`config.mk`:
```
export PLATFORM = ihp-sg13g2
export DESIGN_NAME = ex_muldiv_ctrl
export DESIGN_NICKNAME = d
export VERILOG_FILES = /design/src/rtl/ex_muldiv_ctrl.sv
export SDC_FILE = /design/constraint.sdc
export NUM_CORES = 1
export LEC_CHECK = 0
export BUFFER_PORTS_ARGS = -buffer_cell sg13g2_buf_2
export CAP_MARGIN = 10
export CORE_UTILIZATION = 60
export CTS_CLUSTER_DIAMETER = 100
export DETAILED_ROUTE_END_ITERATION = 10
export PLACE_DENSITY = 0.9
export RECOVER_POWER = 100
export SLEW_MARGIN = 5
export SYNTH_ARGS = -nofsm -noshare
export SYNTH_HDL_FRONTEND = slang
export SYNTH_SLANG_ARGS = --single-unit
```
`constraint.sdc`:
```
create_clock -name clk -period 10.42 [get_ports clk]
set_input_delay 2.084 -clock clk [delete_from_list [all_inputs] [get_ports clk]]
set_output_delay 2.084 -clock clk [all_outputs]
set_load 0.05 [all_outputs]
```
`src/rtl/ex_muldiv_ctrl.sv`:
```
// ---------------------------------------------------------------------------
// ex_muldiv_ctrl
//   Multi-cycle multiply/divide unit for the EX stage of a RV32M pipeline.
//   A radix-2 shift-add multiplier and a restoring divider share one FSM
//   (IDLE -> MUL_RUN/DIV_RUN -> DONE -> IDLE). Operands are latched as
//   magnitudes; the result sign is fixed up once the iterations are over.
//   Divide-by-zero and signed overflow finish in a single cycle.
//
// Ports
//   clk, rst_n          : clock, asynchronous active-low reset
//   ex_valid            : EX stage holds a valid instruction
//   ex_is_mul_inst      : instruction is MUL/MULH/MULHSU/MULHU
//   ex_is_div_inst      : instruction is DIV/DIVU/REM/REMU
//   ex_md_op            : funct3[1:0] selecting the variant
//   ex_rs1/rs2_data     : operands, sampled only on start
//   mem_allowin         : MEM accepts the finished instruction
//   ex_flush            : kill the in-flight instruction
//   ex_mul/div_done     : result valid, held until the instruction leaves
//   ex_md_res           : result, zero outside DONE
//   md_busy             : FSM not in IDLE
// ---------------------------------------------------------------------------
module ex_muldiv_ctrl #(
   parameter int XLEN = 32
) (
   input  logic            clk,
   input  logic            rst_n,
   input  logic            ex_valid,
   input  logic            ex_is_mul_inst,
   input  logic            ex_is_div_inst,
   input  logic [1:0]      ex_md_op,
   input  logic [XLEN-1:0] ex_rs1_data,
   input  logic [XLEN-1:0] ex_rs2_data,
   input  logic            mem_allowin,
   input  logic            ex_flush,
   output logic            ex_mul_done,
   output logic            ex_div_done,
   output logic [XLEN-1:0] ex_md_res,
   output logic            md_busy
);

   typedef enum logic [1:0] {IDLE, MUL_RUN, DIV_RUN, DONE} state_t;

   state_t            state_q, state_d;
   logic [5:0]        cnt_q, cnt_d;
   logic [2*XLEN-1:0] prod_q, prod_d;
   logic [XLEN-1:0]   quo_q, quo_d;
   logic [XLEN-1:0]   rem_q, rem_d;
   logic [XLEN-1:0]   b_q, b_d;
   logic [1:0]        op_q, op_d;
   logic              is_mul_q, is_mul_d;
   logic              neg_q, neg_d;
   logic              mul_done_q, mul_done_d;
   logic              div_done_q, div_done_d;
   logic [XLEN-1:0]   res_q, res_d;

   // operand decode (mul wins when both instruction flags are set)
   logic            mul_sel, s1_signed, s2_signed, neg1, neg2;
   logic            start, div_zero, div_ovf;
   logic [XLEN-1:0] a_mag, b_mag;
   logic [XLEN:0]   mul_sum;
   logic [XLEN+1:0] div_diff;
   logic [2*XLEN-1:0] prod_fix;
   logic [XLEN-1:0] quo_fix, rem_fix;

   assign mul_sel   = ex_is_mul_inst;
   assign s1_signed = mul_sel ? (ex_md_op == 2'b01 || ex_md_op == 2'b10) : ~ex_md_op[0];
   assign s2_signed = mul_sel ? (ex_md_op == 2'b01) : ~ex_md_op[0];
   assign neg1      = s1_signed & ex_rs1_data[XLEN-1];
   assign neg2      = s2_signed & ex_rs2_data[XLEN-1];
   assign a_mag     = neg1 ? (~ex_rs1_data + 1'b1) : ex_rs1_data;
   assign b_mag     = neg2 ? (~ex_rs2_data + 1'b1) : ex_rs2_data;
   assign start     = (state_q == IDLE) & ex_valid & (ex_is_mul_inst | ex_is_div_inst) & ~ex_flush;
   assign div_zero  = (ex_rs2_data == '0);
   assign div_ovf   = ~ex_md_op[0] & (ex_rs1_data == {1'b1, {(XLEN-1){1'b0}}}) & (ex_rs2_data == '1);

   // one shift-add step: conditionally add multiplicand to the upper half,
   // then shift the whole product right; the carry lands in bit 63
   assign mul_sum  = {1'b0, prod_q[2*XLEN-1:XLEN]} + (prod_q[0] ? {1'b0, b_q} : '0);
   // one restoring step: trial-subtract divisor from {rem, next dividend bit}
   assign div_diff = {1'b0, rem_q, quo_q[XLEN-1]} - {2'b00, b_q};

   always_comb begin
      state_d  = state_q;
      cnt_d    = cnt_q;
      prod_d   = prod_q;
      quo_d    = quo_q;
      rem_d    = rem_q;
      b_d      = b_q;
      op_d     = op_q;
      is_mul_d = is_mul_q;
      neg_d    = neg_q;
      case (state_q)
         IDLE: begin
            if (start) begin
               op_d     = ex_md_op;
               is_mul_d = mul_sel;
               b_d      = b_mag;
               cnt_d    = '0;
               if (mul_sel) begin
                  prod_d  = {{XLEN{1'b0}}, a_mag};
                  neg_d   = neg1 ^ neg2;
                  state_d = MUL_RUN;
               end else if (div_zero) begin
                  // results are final as stored: no sign fixup
                  quo_d   = '1;
                  rem_d   = ex_rs1_data;
                  neg_d   = 1'b0;
                  state_d = DONE;
               end else if (div_ovf) begin
                  quo_d   = {1'b1, {(XLEN-1){1'b0}}};
                  rem_d   = '0;
                  neg_d   = 1'b0;
                  state_d = DONE;
               end else begin
                  quo_d   = a_mag;
                  rem_d   = '0;
                  // remainder takes the dividend's sign
                  neg_d   = ex_md_op[1] ? neg1 : (neg1 ^ neg2);
                  state_d = DIV_RUN;
               end
            end
         end
         MUL_RUN: begin
            prod_d = {mul_sum, prod_q[XLEN-1:1]};
            cnt_d  = cnt_q + 6'd1;
            if (cnt_q == 6'(XLEN-1)) begin
               cnt_d   = '0;
               state_d = DONE;
            end
         end
         DIV_RUN: begin
            if (!div_diff[XLEN+1]) begin
               rem_d = div_diff[XLEN-1:0];
               quo_d = {quo_q[XLEN-2:0], 1'b1};
            end else begin
               rem_d = {rem_q[XLEN-2:0], quo_q[XLEN-1]};
               quo_d = {quo_q[XLEN-2:0], 1'b0};
            end
            cnt_d = cnt_q + 6'd1;
            if (cnt_q == 6'(XLEN-1)) begin
               cnt_d   = '0;
               state_d = DONE;
            end
         end
         DONE: begin
            if (mem_allowin) state_d = IDLE;
         end
         default: state_d = IDLE;
      endcase
      if (ex_flush) state_d = IDLE;
   end

   // Outputs are registered: computed from the next datapath values so they
   // are valid in the first DONE cycle and stay stable while DONE is held.
   assign prod_fix = neg_d ? (~prod_d + 1'b1) : prod_d;
   assign quo_fix  = neg_d ? (~quo_d + 1'b1) : quo_d;
   assign rem_fix  = neg_d ? (~rem_d + 1'b1) : rem_d;

   always_comb begin
      mul_done_d = 1'b0;
      div_done_d = 1'b0;
      res_d      = '0;
      if (state_d == DONE) begin
         mul_done_d = is_mul_d;
         div_done_d = ~is_mul_d;
         if (is_mul_d)
            res_d = (op_d == 2'b00) ? prod_fix[XLEN-1:0] : prod_fix[2*XLEN-1:XLEN];
         else
            res_d = op_d[1] ? rem_fix : quo_fix;
      end
   end

   always_ff @(posedge clk or negedge rst_n) begin
      if (!rst_n) begin
         state_q    <= IDLE;
         cnt_q      <= '0;
         prod_q     <= '0;
         quo_q      <= '0;
         rem_q      <= '0;
         b_q        <= '0;
         op_q       <= '0;
         is_mul_q   <= 1'b0;
         neg_q      <= 1'b0;
         mul_done_q <= 1'b0;
         div_done_q <= 1'b0;
         res_q      <= '0;
      end else begin
         state_q    <= state_d;
         cnt_q      <= cnt_d;
         prod_q     <= prod_d;
         quo_q      <= quo_d;
         rem_q      <= rem_d;
         b_q        <= b_d;
         op_q       <= op_d;
         is_mul_q   <= is_mul_d;
         neg_q      <= neg_d;
         mul_done_q <= mul_done_d;
         div_done_q <= div_done_d;
         res_q      <= res_d;
      end
   end

   assign ex_mul_done = mul_done_q;
   assign ex_div_done = div_done_q;
   assign ex_md_res   = res_q;
   assign md_busy     = (state_q != IDLE);

endmodule

```
==> results of run 1 <==
## layout by cell type (no fill, tap or decap), types with 57 or more instances in the layout
| master | count |
|---|---|
| sg13g2_buf_1 | 340 |
| sg13g2_o21ai_1 | 313 |
| sg13g2_nand2_1 | 305 |
| sg13g2_nor2_1 | 291 |
| sg13g2_a21oi_1 | 241 |
| sg13g2_dfrbpq_1 | 206 |
| sg13g2_inv_1 | 179 |
| sg13g2_a22oi_1 | 145 |
| sg13g2_nor3_1 | 133 |
| sg13g2_nand3_1 | 126 |
| sg13g2_xnor2_1 | 96 |
| sg13g2_nand2b_1 | 84 |
| sg13g2_nand4_1 | 76 |
| sg13g2_a221oi_1 | 75 |
| sg13g2_and2_1 | 72 |
| sg13g2_nor4_1 | 70 |
| sg13g2_buf_2 | 67 |
| sg13g2_nor2b_1 | 57 |
## registers in the layout, indices dropped and copies added (netlist names)
signal,flops
prod_q,64
b_q,32
ex_md_res,32
quo_q,32
rem_q,32
cnt_q,6
op_q,2
state_q,2
ex_div_done,1
ex_mul_done,1
is_mul_q,1
neg_q,1
## worst paths after layout
kind / from / endpoint / slack (ps) / depth (start not counted)
min in group asynchronous: rst_n / ex_md_res[7]$_DFF_PN0_ / 2030 / 1
worst min register to register: cnt_q[5]$_DFFE_PN0P_ / cnt_q[5]$_DFFE_PN0P_ / 280 / 1
worst max register to register: b_q[0]$_DFFE_PN0P_ / ex_md_res[23]$_DFF_PN0_ / 5670 / 19
worst max-delay path: ex_is_mul_inst / ex_md_res[27]$_DFF_PN0_ / 4250 / 21
max in group asynchronous: rst_n / b_q[25]$_DFFE_PN0P_ / 6910 / 7
worst min-delay path: cnt_q[5]$_DFFE_PN0P_ / cnt_q[5]$_DFFE_PN0P_ / 280 / 1
## cell type report
cell class	instances	area (µm²)
fill	3497	25200
multi-input combinational	2421	24000
sequential	206	10100
timing repair buffer	407	3080
clock buffer	33	1390
inverter	180	985
clock inverter	2	10.9
## routing by layer
layer,part of all wire,vias up,GRT usage
Metal3,0.39,2421,0.214
Metal1,-,11400,-
Metal4,0.18,84,0.0487
Metal2,0.42,11500,0.388
Metal5,0.0051,-,0
## power by group through the flow
stage | Combinational (mW) | Sequential (mW) | Clock, mW
after floorplan | 1.48 | 1.40 | 0
final | 1.80 | 1.51 | 0.678
after global routing | 1.95 | 1.53 | 0.701
after CTS | 1.74 | 1.51 | 0.670
after global placement | 1.66 | 1.51 | 0
after detailed placement | 1.73 | 1.52 | 0
## worst max-delay path: stages
cell	delay, ps
sg13g2_buf_1	170
sg13g2_nand2b_1	150
sg13g2_xor2_1	230
sg13g2_nand2_1	250
sg13g2_buf_1	210
sg13g2_buf_1	190
sg13g2_buf_1	190
sg13g2_buf_1	190
sg13g2_or4_1	120
sg13g2_nand4_1	240
sg13g2_or3_1	230
sg13g2_nor4_1	290
sg13g2_and4_1	270
sg13g2_and4_1	210
sg13g2_and4_1	270
sg13g2_nand3_1	120
sg13g2_a21o_1	180
sg13g2_nor3_1	280
sg13g2_or3_1	160
sg13g2_nand3_1	110
sg13g2_a221oi_1	180
## stage by stage
step                worst slack (ps)  utilization  hold WS [ps]
floorplan                       5410            -           260
global placement                4760        0.592           271
detailed placement              4490        0.592           274
CTS                             4790        0.613           283
global route                    4110        0.610           296
finish                          4250        0.610           282
## cell families after synthesis
group,count (synthesis)
buf+inv,659
xor+xnor,146
mux,38
simple gates,1404
flops,206
compound gates,833
==> insert_results.sql, run 1 <==
INSERT INTO impl_metrics (metric_group, metric, value, unit) VALUES
('logic_synthesis', 'netlist.area_leader.share', '0.256', ''),
('logic_synthesis', 'synth_xor_area_frac', '0.0537', ''),
('floorplanning', 'design.core.area', '64800', 'µm²'),
('floorplanning', 'rows', '67', ''),
('sta', 'final_hold_fails', '0', ''),
('status', 'run_status', 'finished clean', ''),
('floorplanning', 'dieHeight', '291', 'µm'),
('placement', 'placed_cells', '3214', ''),
('pwr', 'leakagePower', '1770', 'nW'),
('cts', 'cts_inserted_buffers', '31', ''),
('setup_path', 'worst-endpoint-arrival', '6330', 'ps'),
('pwr', 'power.share.sequential', '0.379', ''),
('floorplanning', 'die_area', '84900', 'µm²'),
('logic_synthesis', 'synth.mux.area_fraction', '0.0195', ''),
('logic_synthesis', 'yosysSeqAreaShare', '0.256', ''),
('placement', 'place.detailed.hpwl', '86.1', 'mm'),
('global_route', 'grt_overflow_total', '0', ''),
('floorplanning', 'tap_cells', '0', ''),
('pwr', 'p_per_area', '101', 'nW/µm²'),
('placement', 'placement_stage_cell_area', '38300', 'µm²'),
('floorplanning', 'top_level_ports', '108', ''),
('floorplanning', 'start_util', '0.609', ''),
('setup_path', 'critical_path_required', '10580', 'ps'),
('pwr', 'switchingPower', '1.61', 'mW'),
('global_route', 'grt_util_all_layers', '0.157', ''),
('sta', 'worst_slew_pin_slew', '777', 'ps'),
('sta', 'report.final.slew_viol_count', '0', ''),
('cts', 'cts.sink_count', '206', ''),
('routing', 'wire_length_on_metal4', '19.3', 'mm'),
('pwr', 'power_switching_share', '0.404', ''),
('pwr', 'power.share.clock', '0.170', ''),
('routing', 'detail_route.wl_per_cell', '32.5', 'µm'),
('sta', 'timing.max_slew.rel_slack', '0.690', ''),
('sta', 'period_utilization_post_route', '0.592', ''),
('logic_synthesis', 'syn-instance-count', '3286', ''),
('global_route', 'grt_max_degree', '9', ''),
('cts', 'clock-root-buffer', 'sg13g2_buf_8', ''),
('cts', 'cts.repair.resized', '0', ''),
('floorplanning', 'die-width', '291', 'µm'),
('sta', 'fmax', '162', 'MHz'),
('placement', 'final_wtd_congestion', '0.600', ''),
('logic_synthesis', 'most_used_flip_flop_cell_after_synthesis', 'sg13g2_dfrbpq_1', ''),
('placement', 'place.port_buffers', '107', ''),
('logic_synthesis', 'yosys_warnings', '1', ''),
('routing', 'initial_drc_count', '2821', ''),
('pwr', 'internal-power', '2.38', 'mW'),
('global_route', 'antenna_found_initial', '1', ''),
('sta', 'drv_fanout', '0', ''),
('layout', 'drive_gt1_frac', '0.0363', ''),
('layout', 'stdcell_area', '39600', 'µm²'),
('routing', 'metal2_length', '44.8', 'mm'),
('routing', 'dr_total_vias', '25400', ''),
('logic_synthesis', 'dominant_cell_type_by_area_after_synthesis', 'sg13g2_dfrbpq_1', ''),
('setup_path', 'criticalPathCategory', 'input port to register', ''),
('layout', 'n_antenna_cell', '0', ''),
('logic_synthesis', 'synth_compound_area_frac', '0.214', ''),
('cts', 'cts_max_path_buffers', '3', ''),
('routing', 'route.detailed.drc', '0', ''),
('layout', 'final_cell_count_no_fill', '3249', ''),
('routing', 'drt_wl_total', '106', 'mm'),
('layout', 'final_nets', '3320', ''),
('logic_synthesis', 'synth_comb_area_leader', 'simple AND/OR/NAND/NOR gates', ''),
('routing', 'drt-pass1-iter-count', '5', ''),
('logic_synthesis', 'yosys.area_share.simple', '0.324', ''),
('logic_synthesis', 'netlist_top_cells_count', '313 x sg13g2_o21ai_1, 308 x sg13g2_buf_1, 305 x sg13g2_nand2_1', ''),
('cts', 'cts_h_tree_depth', '2', ''),
('worst_hold_path', 'worstHoldPathType', 'register to register', ''),
('run', 'drv.max_cap_violation_count', '0', ''),
('pwr', 'power.total', '4.00', 'mW'),
('setup_path', 'worst_setup_path_start_kind', 'input port', ''),
('sta', 'period_minus_slack', '6170', 'ps');
Power figures use the tool's default switching activity.
==> inputs of run 2 (changes only) <==
- clock period: 10.42 -> 5.75 ns (I/O delays scaled with it)
==> insert_results.sql, run 2 (synthesis results as in run 1) <==
INSERT INTO impl_metrics (metric_group, metric, value, unit) VALUES
('status', 'run_status', 'finished clean', ''),
('global_route', 'grt_pass1_wl', '162', 'mm'),
('setup_path', 'crit_family', 'simple AND/OR/NAND/NOR gates', ''),
('cts', 'clk_pin_slew', '30', 'ps'),
('global_route', 'grt_max_degree', '9', ''),
('routing', 'route.antenna.remaining_nets', '0', ''),
('routing', 'dr_total_vias', '25500', ''),
('layout', 'largest_reg_flops', '64', ''),
('pwr', 'p_per_area', '184', 'nW/µm²'),
('layout', 'commonest_cells_after_routing_fill_and_taps_aside', '340 x sg13g2_buf_1, 313 x sg13g2_o21ai_1, 305 x sg13g2_nand2_1', ''),
('floorplanning', 'dieHeight', '291', 'µm'),
('sta', 'report.final.slew_viol_count', '0', ''),
('setup_path', 'worst-endpoint-arrival', '5300', 'ps'),
('global_route', 'via_count_of_the_first_global_routing_pass', '22900', ''),
('setup_path', 'maximum_cell_stage_delay_along_the_critical_path', '500', 'ps'),
('setup_path', 'criticalPathCategory', 'input port to register', ''),
('setup_path', 'crit_path_max_fo', '8', ''),
('floorplanning', 'design.core.area', '64800', 'µm²'),
('sta', 'grt_setup_unrepaired', 'false', ''),
('layout', 'final_cell_count_no_fill', '3248', ''),
('floorplanning', 'tap_cells', '0', ''),
('setup_path', 'critical_path_required', '5940', 'ps'),
('sta', 'setup_total_negative_slack', '0', 'ps'),
('cts', 'post_cts_hold_buffer_count', '0', ''),
('floorplanning', 'top_level_ports', '108', ''),
('sta', 'worst_slew_pin_slew', '817', 'ps'),
('cts', 'worst_skew_pair.late_latency', '320', 'ps'),
('floorplanning', 'rows', '67', ''),
('routing', 'initial_drc_count', '2595', ''),
('layout', 'sequential_area', '10100', 'µm²'),
('sta', 'finalClockSkew', '12.0', 'ps'),
('sta', 'final_hold_fails', '0', ''),
('cts', 'clock-root-buffer', 'sg13g2_buf_8', ''),
('sta', 'period_minus_slack', '5110', 'ps'),
('setup_path', 'worst_setup_path_start_kind', 'input port', ''),
('placement', 'final_wtd_congestion', '0.598', ''),
('setup_path', 'worst_path_buf_inv', '3', ''),
('placement', 'place.port_buffers', '107', ''),
('routing', 'drt-pass1-iter-count', '5', ''),
('sta', 'period_utilization_post_route', '0.888', ''),
('floorplanning', 'die_area', '84900', 'µm²'),
('layout', 'n_antenna_cell', '0', ''),
('layout', 'drive_gt1_frac', '0.0357', ''),
('sta', 'fmax', '196', 'MHz'),
('placement', 'place.detailed.hpwl', '88.1', 'mm'),
('routing', 'drt_wl_total', '108', 'mm'),
('floorplanning', 'die-width', '291', 'µm'),
('cts', 'cts_inserted_buffers', '31', ''),
('sta', 'report.final.setup_viol', '0', ''),
('setup_path', 'worstPathCellList', 'buf_1 > nor3_1 > nand3_1 > nor2_1 > o21ai_1 > buf_1 > buf_1 > nand2_1 > o21ai_1 > nor4_1 > nand4_1 > nor4_1 > nand4_1 > nor4_1 > a21oi_1 > xor2_1 > a21oi_1 > o21ai_1', ''),
('layout', 'area_growth', '0.230', '%'),
('pwr', 'irDropWorstVdd', '4.87', 'mV'),
('worst_hold_path', 'worstHoldPathType', 'register to register', ''),
('placement', 'placed_cells', '3214', ''),
('routing', 'route.detailed.drc', '0', ''),
('layout', 'fill_cells', '3556', ''),
('sta', 'setup_ws', '642', 'ps'),
('sta', 'drv_fanout', '0', ''),
('cts', 'cts_max_path_buffers', '3', ''),
('cts', 'cts.sink_count', '206', ''),
('layout', 'final_nets', '3320', ''),
('layout', 'multi_input_comb_area', '24000', 'µm²'),
('sta', 'holdWs', '281', 'ps'),
('global_route', 'grt_util_all_layers', '0.161', ''),
('cts', 'setup_bufs_post_cts', '0', ''),
('cts', 'cts_h_tree_depth', '2', ''),
('layout', 'register_with_the_most_flip_flops', 'prod_q', ''),
('cts', 'cts.repair.resized', '0', ''),
('run', 'drv.max_cap_violation_count', '0', ''),
('layout', 'final_common_cell', 'sg13g2_buf_1', ''),
('global_route', 'grt_overflow_total', '0', ''),
('global_route', 'antenna_found_initial', '0', ''),
('floorplanning', 'start_util', '0.609', ''),
('pwr', 'leakagePower', '1760', 'nW'),
('routing', 'post_drt_via_cell_ratio', '7.84', ''),
('placement', 'pre_cts_ws', '843', 'ps'),
('setup_path', 'timing.critical_path.slowest_stage_cell', 'sg13g2_nor2_1', ''),
('routing', 'detail_route.wl_per_cell', '33.1', 'µm'),
('setup_path', 'crit_path_end_kind', 'register', ''),
('cts', 'cts_tree', 'done', ''),
('sta', 'timing.max_slew.rel_slack', '0.674', '');
## run 2: metal layers
layer	wire length, µm	up-vias	track usage
Metal1	-	11400	-
Metal2	44400	11500	0.392
Metal3	41600	2471	0.218
Metal4	20800	82	0.0577
Metal5	684	-	0.00154
## run 2: worst register-to-register path, stage delays in order (launching register included)
cell and delay (ps):
sg13g2_dfrbpq_1 250, sg13g2_buf_1 200, sg13g2_nand2b_1 130, sg13g2_a221oi_1 80
sg13g2_nor3_1 280, sg13g2_and2_1 260, sg13g2_a21oi_1 150, sg13g2_a21o_1 250
sg13g2_buf_1 190, sg13g2_and4_1 130, sg13g2_nor4_1 310, sg13g2_nand4_1 490
sg13g2_nor4_1 430, sg13g2_nand4_1 330, sg13g2_nor4_1 420, sg13g2_a21oi_1 170
sg13g2_xor2_1 100, sg13g2_a21oi_1 80, sg13g2_o21ai_1 100
## run 2: per-stage QoR
step	area [µm²]	power, mW	utilization
2_1_floorplan	39400	5.20	-
3_3_place_gp	38300	5.75	0.592
3_5_place_dp	38300	5.90	0.592
4_1_cts	39700	7.13	0.613
5_1_grt	39500	7.59	0.610
6_report	39500	7.26	0.610
## run 2: final timing paths
check	startpoint	to	slack, ps	cells after the start
max	ex_flush	ex_md_res[22]$_DFF_PN0_	640	18
min	b_q[31]$_DFFE_PN0P_	b_q[31]$_DFFE_PN0P_	280	2
max reg2reg	b_q[4]$_DFFE_PN0P_	ex_md_res[22]$_DFF_PN0_	1240	18
min reg2reg	b_q[31]$_DFFE_PN0P_	b_q[31]$_DFFE_PN0P_	280	2
max in group asynchronous	rst_n	prod_q[57]$_DFF_PN0_	3550	5
min in group asynchronous	rst_n	quo_q[2]$_DFF_PN0_	1300	2
## run 2: layout make-up
cell class	instances	share of cell area
Timing Repair Buffer	407	0.0778
Sequential cell	206	0.255
Clock buffer	33	0.0351
Multi-Input combinational cell	2421	0.607
Inverter	180	0.0249
Clock inverter	1	0.000184
## run 2: report_power, final
part           switching (mW)  internal (mW)
Combinational            2.19           1.09
Sequential              0.296           2.45
Clock                   0.458          0.768
Total                    2.95           4.31
==> inputs of run 3 (changes only) <==
- CORE_UTILIZATION: 60 -> 58
- clock period: 5.75 -> 4.4 ns (I/O delays scaled with it)
==> insert_results.sql, run 3 (synthesis results as in run 1) <==
INSERT INTO impl_metrics (metric_group, metric, value, unit) VALUES
('floorplanning', 'die-width', '296', 'µm'),
('setup_path', 'timing.critical_path.slowest_stage_cell', 'sg13g2_a21oi_1', ''),
('status', 'run_status', 'finished clean', ''),
('global_route', 'grt_overflow_total', '0', ''),
('pwr', 'p_comb_frac', '0.452', ''),
('routing', 'drt-pass1-iter-count', '5', ''),
('placement', 'place.detailed.hpwl', '84.4', 'mm'),
('routing', 'dr_total_vias', '24800', ''),
('layout', 'drive_gt1_frac', '0.0415', ''),
('run', 'drv.max_cap_violation_count', '0', ''),
('pwr', 'power.share.sequential', '0.378', ''),
('placement', 'place.port_buffers', '107', ''),
('setup_path', 'maximum_cell_stage_delay_along_the_critical_path', '430', 'ps'),
('cts', 'setup_bufs_post_cts', '0', ''),
('worst_hold_path', 'min_delay_worst_endpoint', 'cnt_q[5]$_DFFE_PN0P_', ''),
('setup_path', 'crit_path_end_kind', 'register', ''),
('layout', 'largest_reg_flops', '64', ''),
('floorplanning', 'rows', '68', ''),
('pwr', 'power.share.clock', '0.170', ''),
('cts', 'cts.sink_count', '206', ''),
('routing', 'route.detailed.drc', '0', ''),
('global_route', 'antenna_found_initial', '0', ''),
('setup_path', 'crit_family', 'simple AND/OR/NAND/NOR gates', ''),
('global_route', 'grt_max_degree', '9', ''),
('cts', 'post_cts_hold_buffer_count', '0', ''),
('layout', 'final_nets', '3375', ''),
('layout', 'final_core_utilization', '0.599', ''),
('setup_path', 'worst_path_buf_inv', '4', ''),
('layout', 'n_antenna_cell', '0', ''),
('routing', 'post_drt_via_cell_ratio', '7.50', ''),
('pwr', 'power.total', '9.47', 'mW'),
('routing', 'drt_wl_total', '104', 'mm'),
('floorplanning', 'dieHeight', '296', 'µm'),
('global_route', 'grt_pass1_wl', '156', 'mm'),
('floorplanning', 'design.core.area', '66900', 'µm²'),
('cts', 'cts_tree', 'done', ''),
('routing', 'initial_drc_count', '2503', ''),
('pwr', 'p_per_area', '236', 'nW/µm²'),
('sta', 'fmax', '238', 'MHz'),
('cts', 'clk_pin_slew', '30', 'ps'),
('sta', 'timing.max_slew.rel_slack', '0.707', ''),
('routing', 'route.antenna.remaining_nets', '0', ''),
('cts', 'cts_max_path_buffers', '3', ''),
('setup_path', 'worst_setup_path_start_kind', 'input port', ''),
('floorplanning', 'tap_cells', '0', ''),
('sta', 'drv_fanout', '0', ''),
('sta', 'finalClockSkew', '17.8', 'ps'),
('sta', 'period_utilization_post_route', '0.954', ''),
('setup_path', 'worst-endpoint-arrival', '4390', 'ps'),
('cts', 'cts.repair.resized', '0', ''),
('layout', 'register_with_the_most_flip_flops', 'prod_q', ''),
('worst_hold_path', 'worstHoldPathType', 'register to register', ''),
('setup_path', 'regToRegSetupSlack', '220', 'ps'),
('worst_hold_path', 'min-delay-start', 'cnt_q[5]$_DFFE_PN0P_', ''),
('worst_hold_path', 'hold_path_depth', '1', ''),
('sta', 'holdWs', '281', 'ps'),
('pwr', 'leakagePower', '1860', 'nW'),
('setup_path', 'timing.critical_path.depth', '20', ''),
('setup_path', 'end_of_the_worst_register_to_register_path', 'ex_md_res[25]$_DFF_PN0_', ''),
('routing', 'detail_route.wl_per_cell', '31.4', 'µm'),
('layout', 'area_growth', '1.57', '%'),
('pwr', 'internal-power', '5.68', 'mW'),
('layout', 'commonest_cells_after_routing_fill_and_taps_aside', '381 x sg13g2_buf_1, 313 x sg13g2_o21ai_1, 305 x sg13g2_nand2_1', ''),
('floorplanning', 'start_util', '0.590', ''),
('global_route', 'grt_util_all_layers', '0.149', ''),
('setup_path', 'worstPathCellList', 'buf_1 > nor3_1 > nand3_1 > or2_1 > a21oi_1 > buf_1 > buf_1 > buf_1 > nand3_1 > o21ai_1 > a22oi_1 > nor2_1 > nand3_1 > nand3b_1 > nor4_1 > a21oi_1 > xnor2_1 > a22oi_1 > a21o_1 > o21ai_1', ''),
('pwr', 'switchingPower', '3.79', 'mW'),
('floorplanning', 'top_level_ports', '108', ''),
('placement', 'final_wtd_congestion', '0.583', ''),
('setup_path', 'r2r_start', 'b_q[1]$_DFFE_PN0P_', ''),
('cts', 'worst_skew_pair.late_latency', '320', 'ps'),
('cts', 'cts_h_tree_depth', '2', ''),
('global_route', 'via_count_of_the_first_global_routing_pass', '22600', ''),
('layout', 'final_common_cell', 'sg13g2_buf_1', ''),
('setup_path', 'critical_path_required', '4590', 'ps'),
('cts', 'clock-root-buffer', 'sg13g2_buf_8', ''),
('sta', 'worst_slew_pin_slew', '734', 'ps'),
('cts', 'cts_inserted_buffers', '32', ''),
('setup_path', 'logic_depth_of_the_worst_register_to_register_path', '16', ''),
('pwr', 'irDropWorstVdd', '12.8', 'mV'),
('sta', 'period_minus_slack', '4200', 'ps'),
('sta', 'grt_setup_unrepaired', 'false', ''),
('setup_path', 'criticalPathCategory', 'input port to register', ''),
('setup_path', 'cpMostUsedCell', 'sg13g2_buf_1', ''),
('sta', 'report.final.slew_viol_count', '0', ''),
('sta', 'report.final.setup_viol', '0', ''),
('floorplanning', 'die_area', '87500', 'µm²'),
('sta', 'final_hold_fails', '0', ''),
('setup_path', 'crit_path_max_fo', '8', ''),
('pwr', 'power_switching_share', '0.400', '');
[run 3: cell count changes in the layout (fill, tap and decap cells not counted), sizes merged]
cell  before  now
inv      181  184
buf      440  494
[run 3: how the worst max path moves through the flow]
stage / startpoint / endpoint / slack [ps]
4_1_cts: ex_flush / ex_md_res[26]$_DFF_PN0_ / 260
3_5_place_dp: ex_flush / ex_md_res[26]$_DFF_PN0_ / -40
5_1_grt: rem_q[12]$_DFF_PN0_ / ex_md_res[25]$_DFF_PN0_ / 50
6_report: ex_flush / ex_md_res[30]$_DFF_PN0_ / 200
2_1_floorplan: ex_rs1_data[0] / ex_md_res[28]$_DFF_PN0_ / 590
3_3_place_gp: ex_flush / ex_md_res[26]$_DFF_PN0_ / 50
[run 3: cell type report]
class	instances	area [µm²]
Clock buffer	33	1390
Fill cell	3721	26800
Clock inverter	4	32.7
Timing Repair Buffer	461	3510
Inverter	180	983
Multi-Input combinational cell	2421	24100
Sequential cell	206	10100
[run 3: layer usage]
metal	global-route usage	vias to the layer above	routed length, µm
Metal5	0.000233	-	369
Metal2	0.363	11300	44700
Metal3	0.218	1972	42800
Metal1	-	11500	-
Metal4	0.0332	54	16000
[run 3: worst register-to-register path, stage delays in order (launching register included)]
cell and delay (ps):
sg13g2_dfrbpq_1 310, sg13g2_inv_1 180, sg13g2_a221oi_1 220, sg13g2_or4_1 190, sg13g2_a21o_1 230, sg13g2_a21oi_1 160
sg13g2_a21oi_1 350, sg13g2_nor2_1 310, sg13g2_a221oi_1 200, sg13g2_nand4_1 340, sg13g2_nor4_1 460, sg13g2_nand4_1 330
sg13g2_nor3_2 210, sg13g2_nand3b_1 180, sg13g2_and2_1 120, sg13g2_a221oi_1 150, sg13g2_o21ai_1 100
[run 3: power by group through the flow]
stage | sequential (mW) | clock (mW) | combinational [mW]
2_1_floorplan | 3.30 | 0 | 3.50
3_3_place_gp | 3.57 | 0 | 4.01
3_5_place_dp | 3.58 | 0 | 4.11
4_1_cts | 3.56 | 1.60 | 4.14
5_1_grt | 3.62 | 1.66 | 4.65
6_report | 3.58 | 1.61 | 4.28
[run 3: metrics by stage]
stage	setup WS, ps	cells	TNS [ps]	cell area, µm²
global placement	48.3	3268	0	38800
finish	202	3305	0	40100
detailed placement	-42.7	3268	-68.4	38800
CTS	258	3305	0	40200
global route	50.5	3305	0	40100
floorplan	592	3286	0	39400
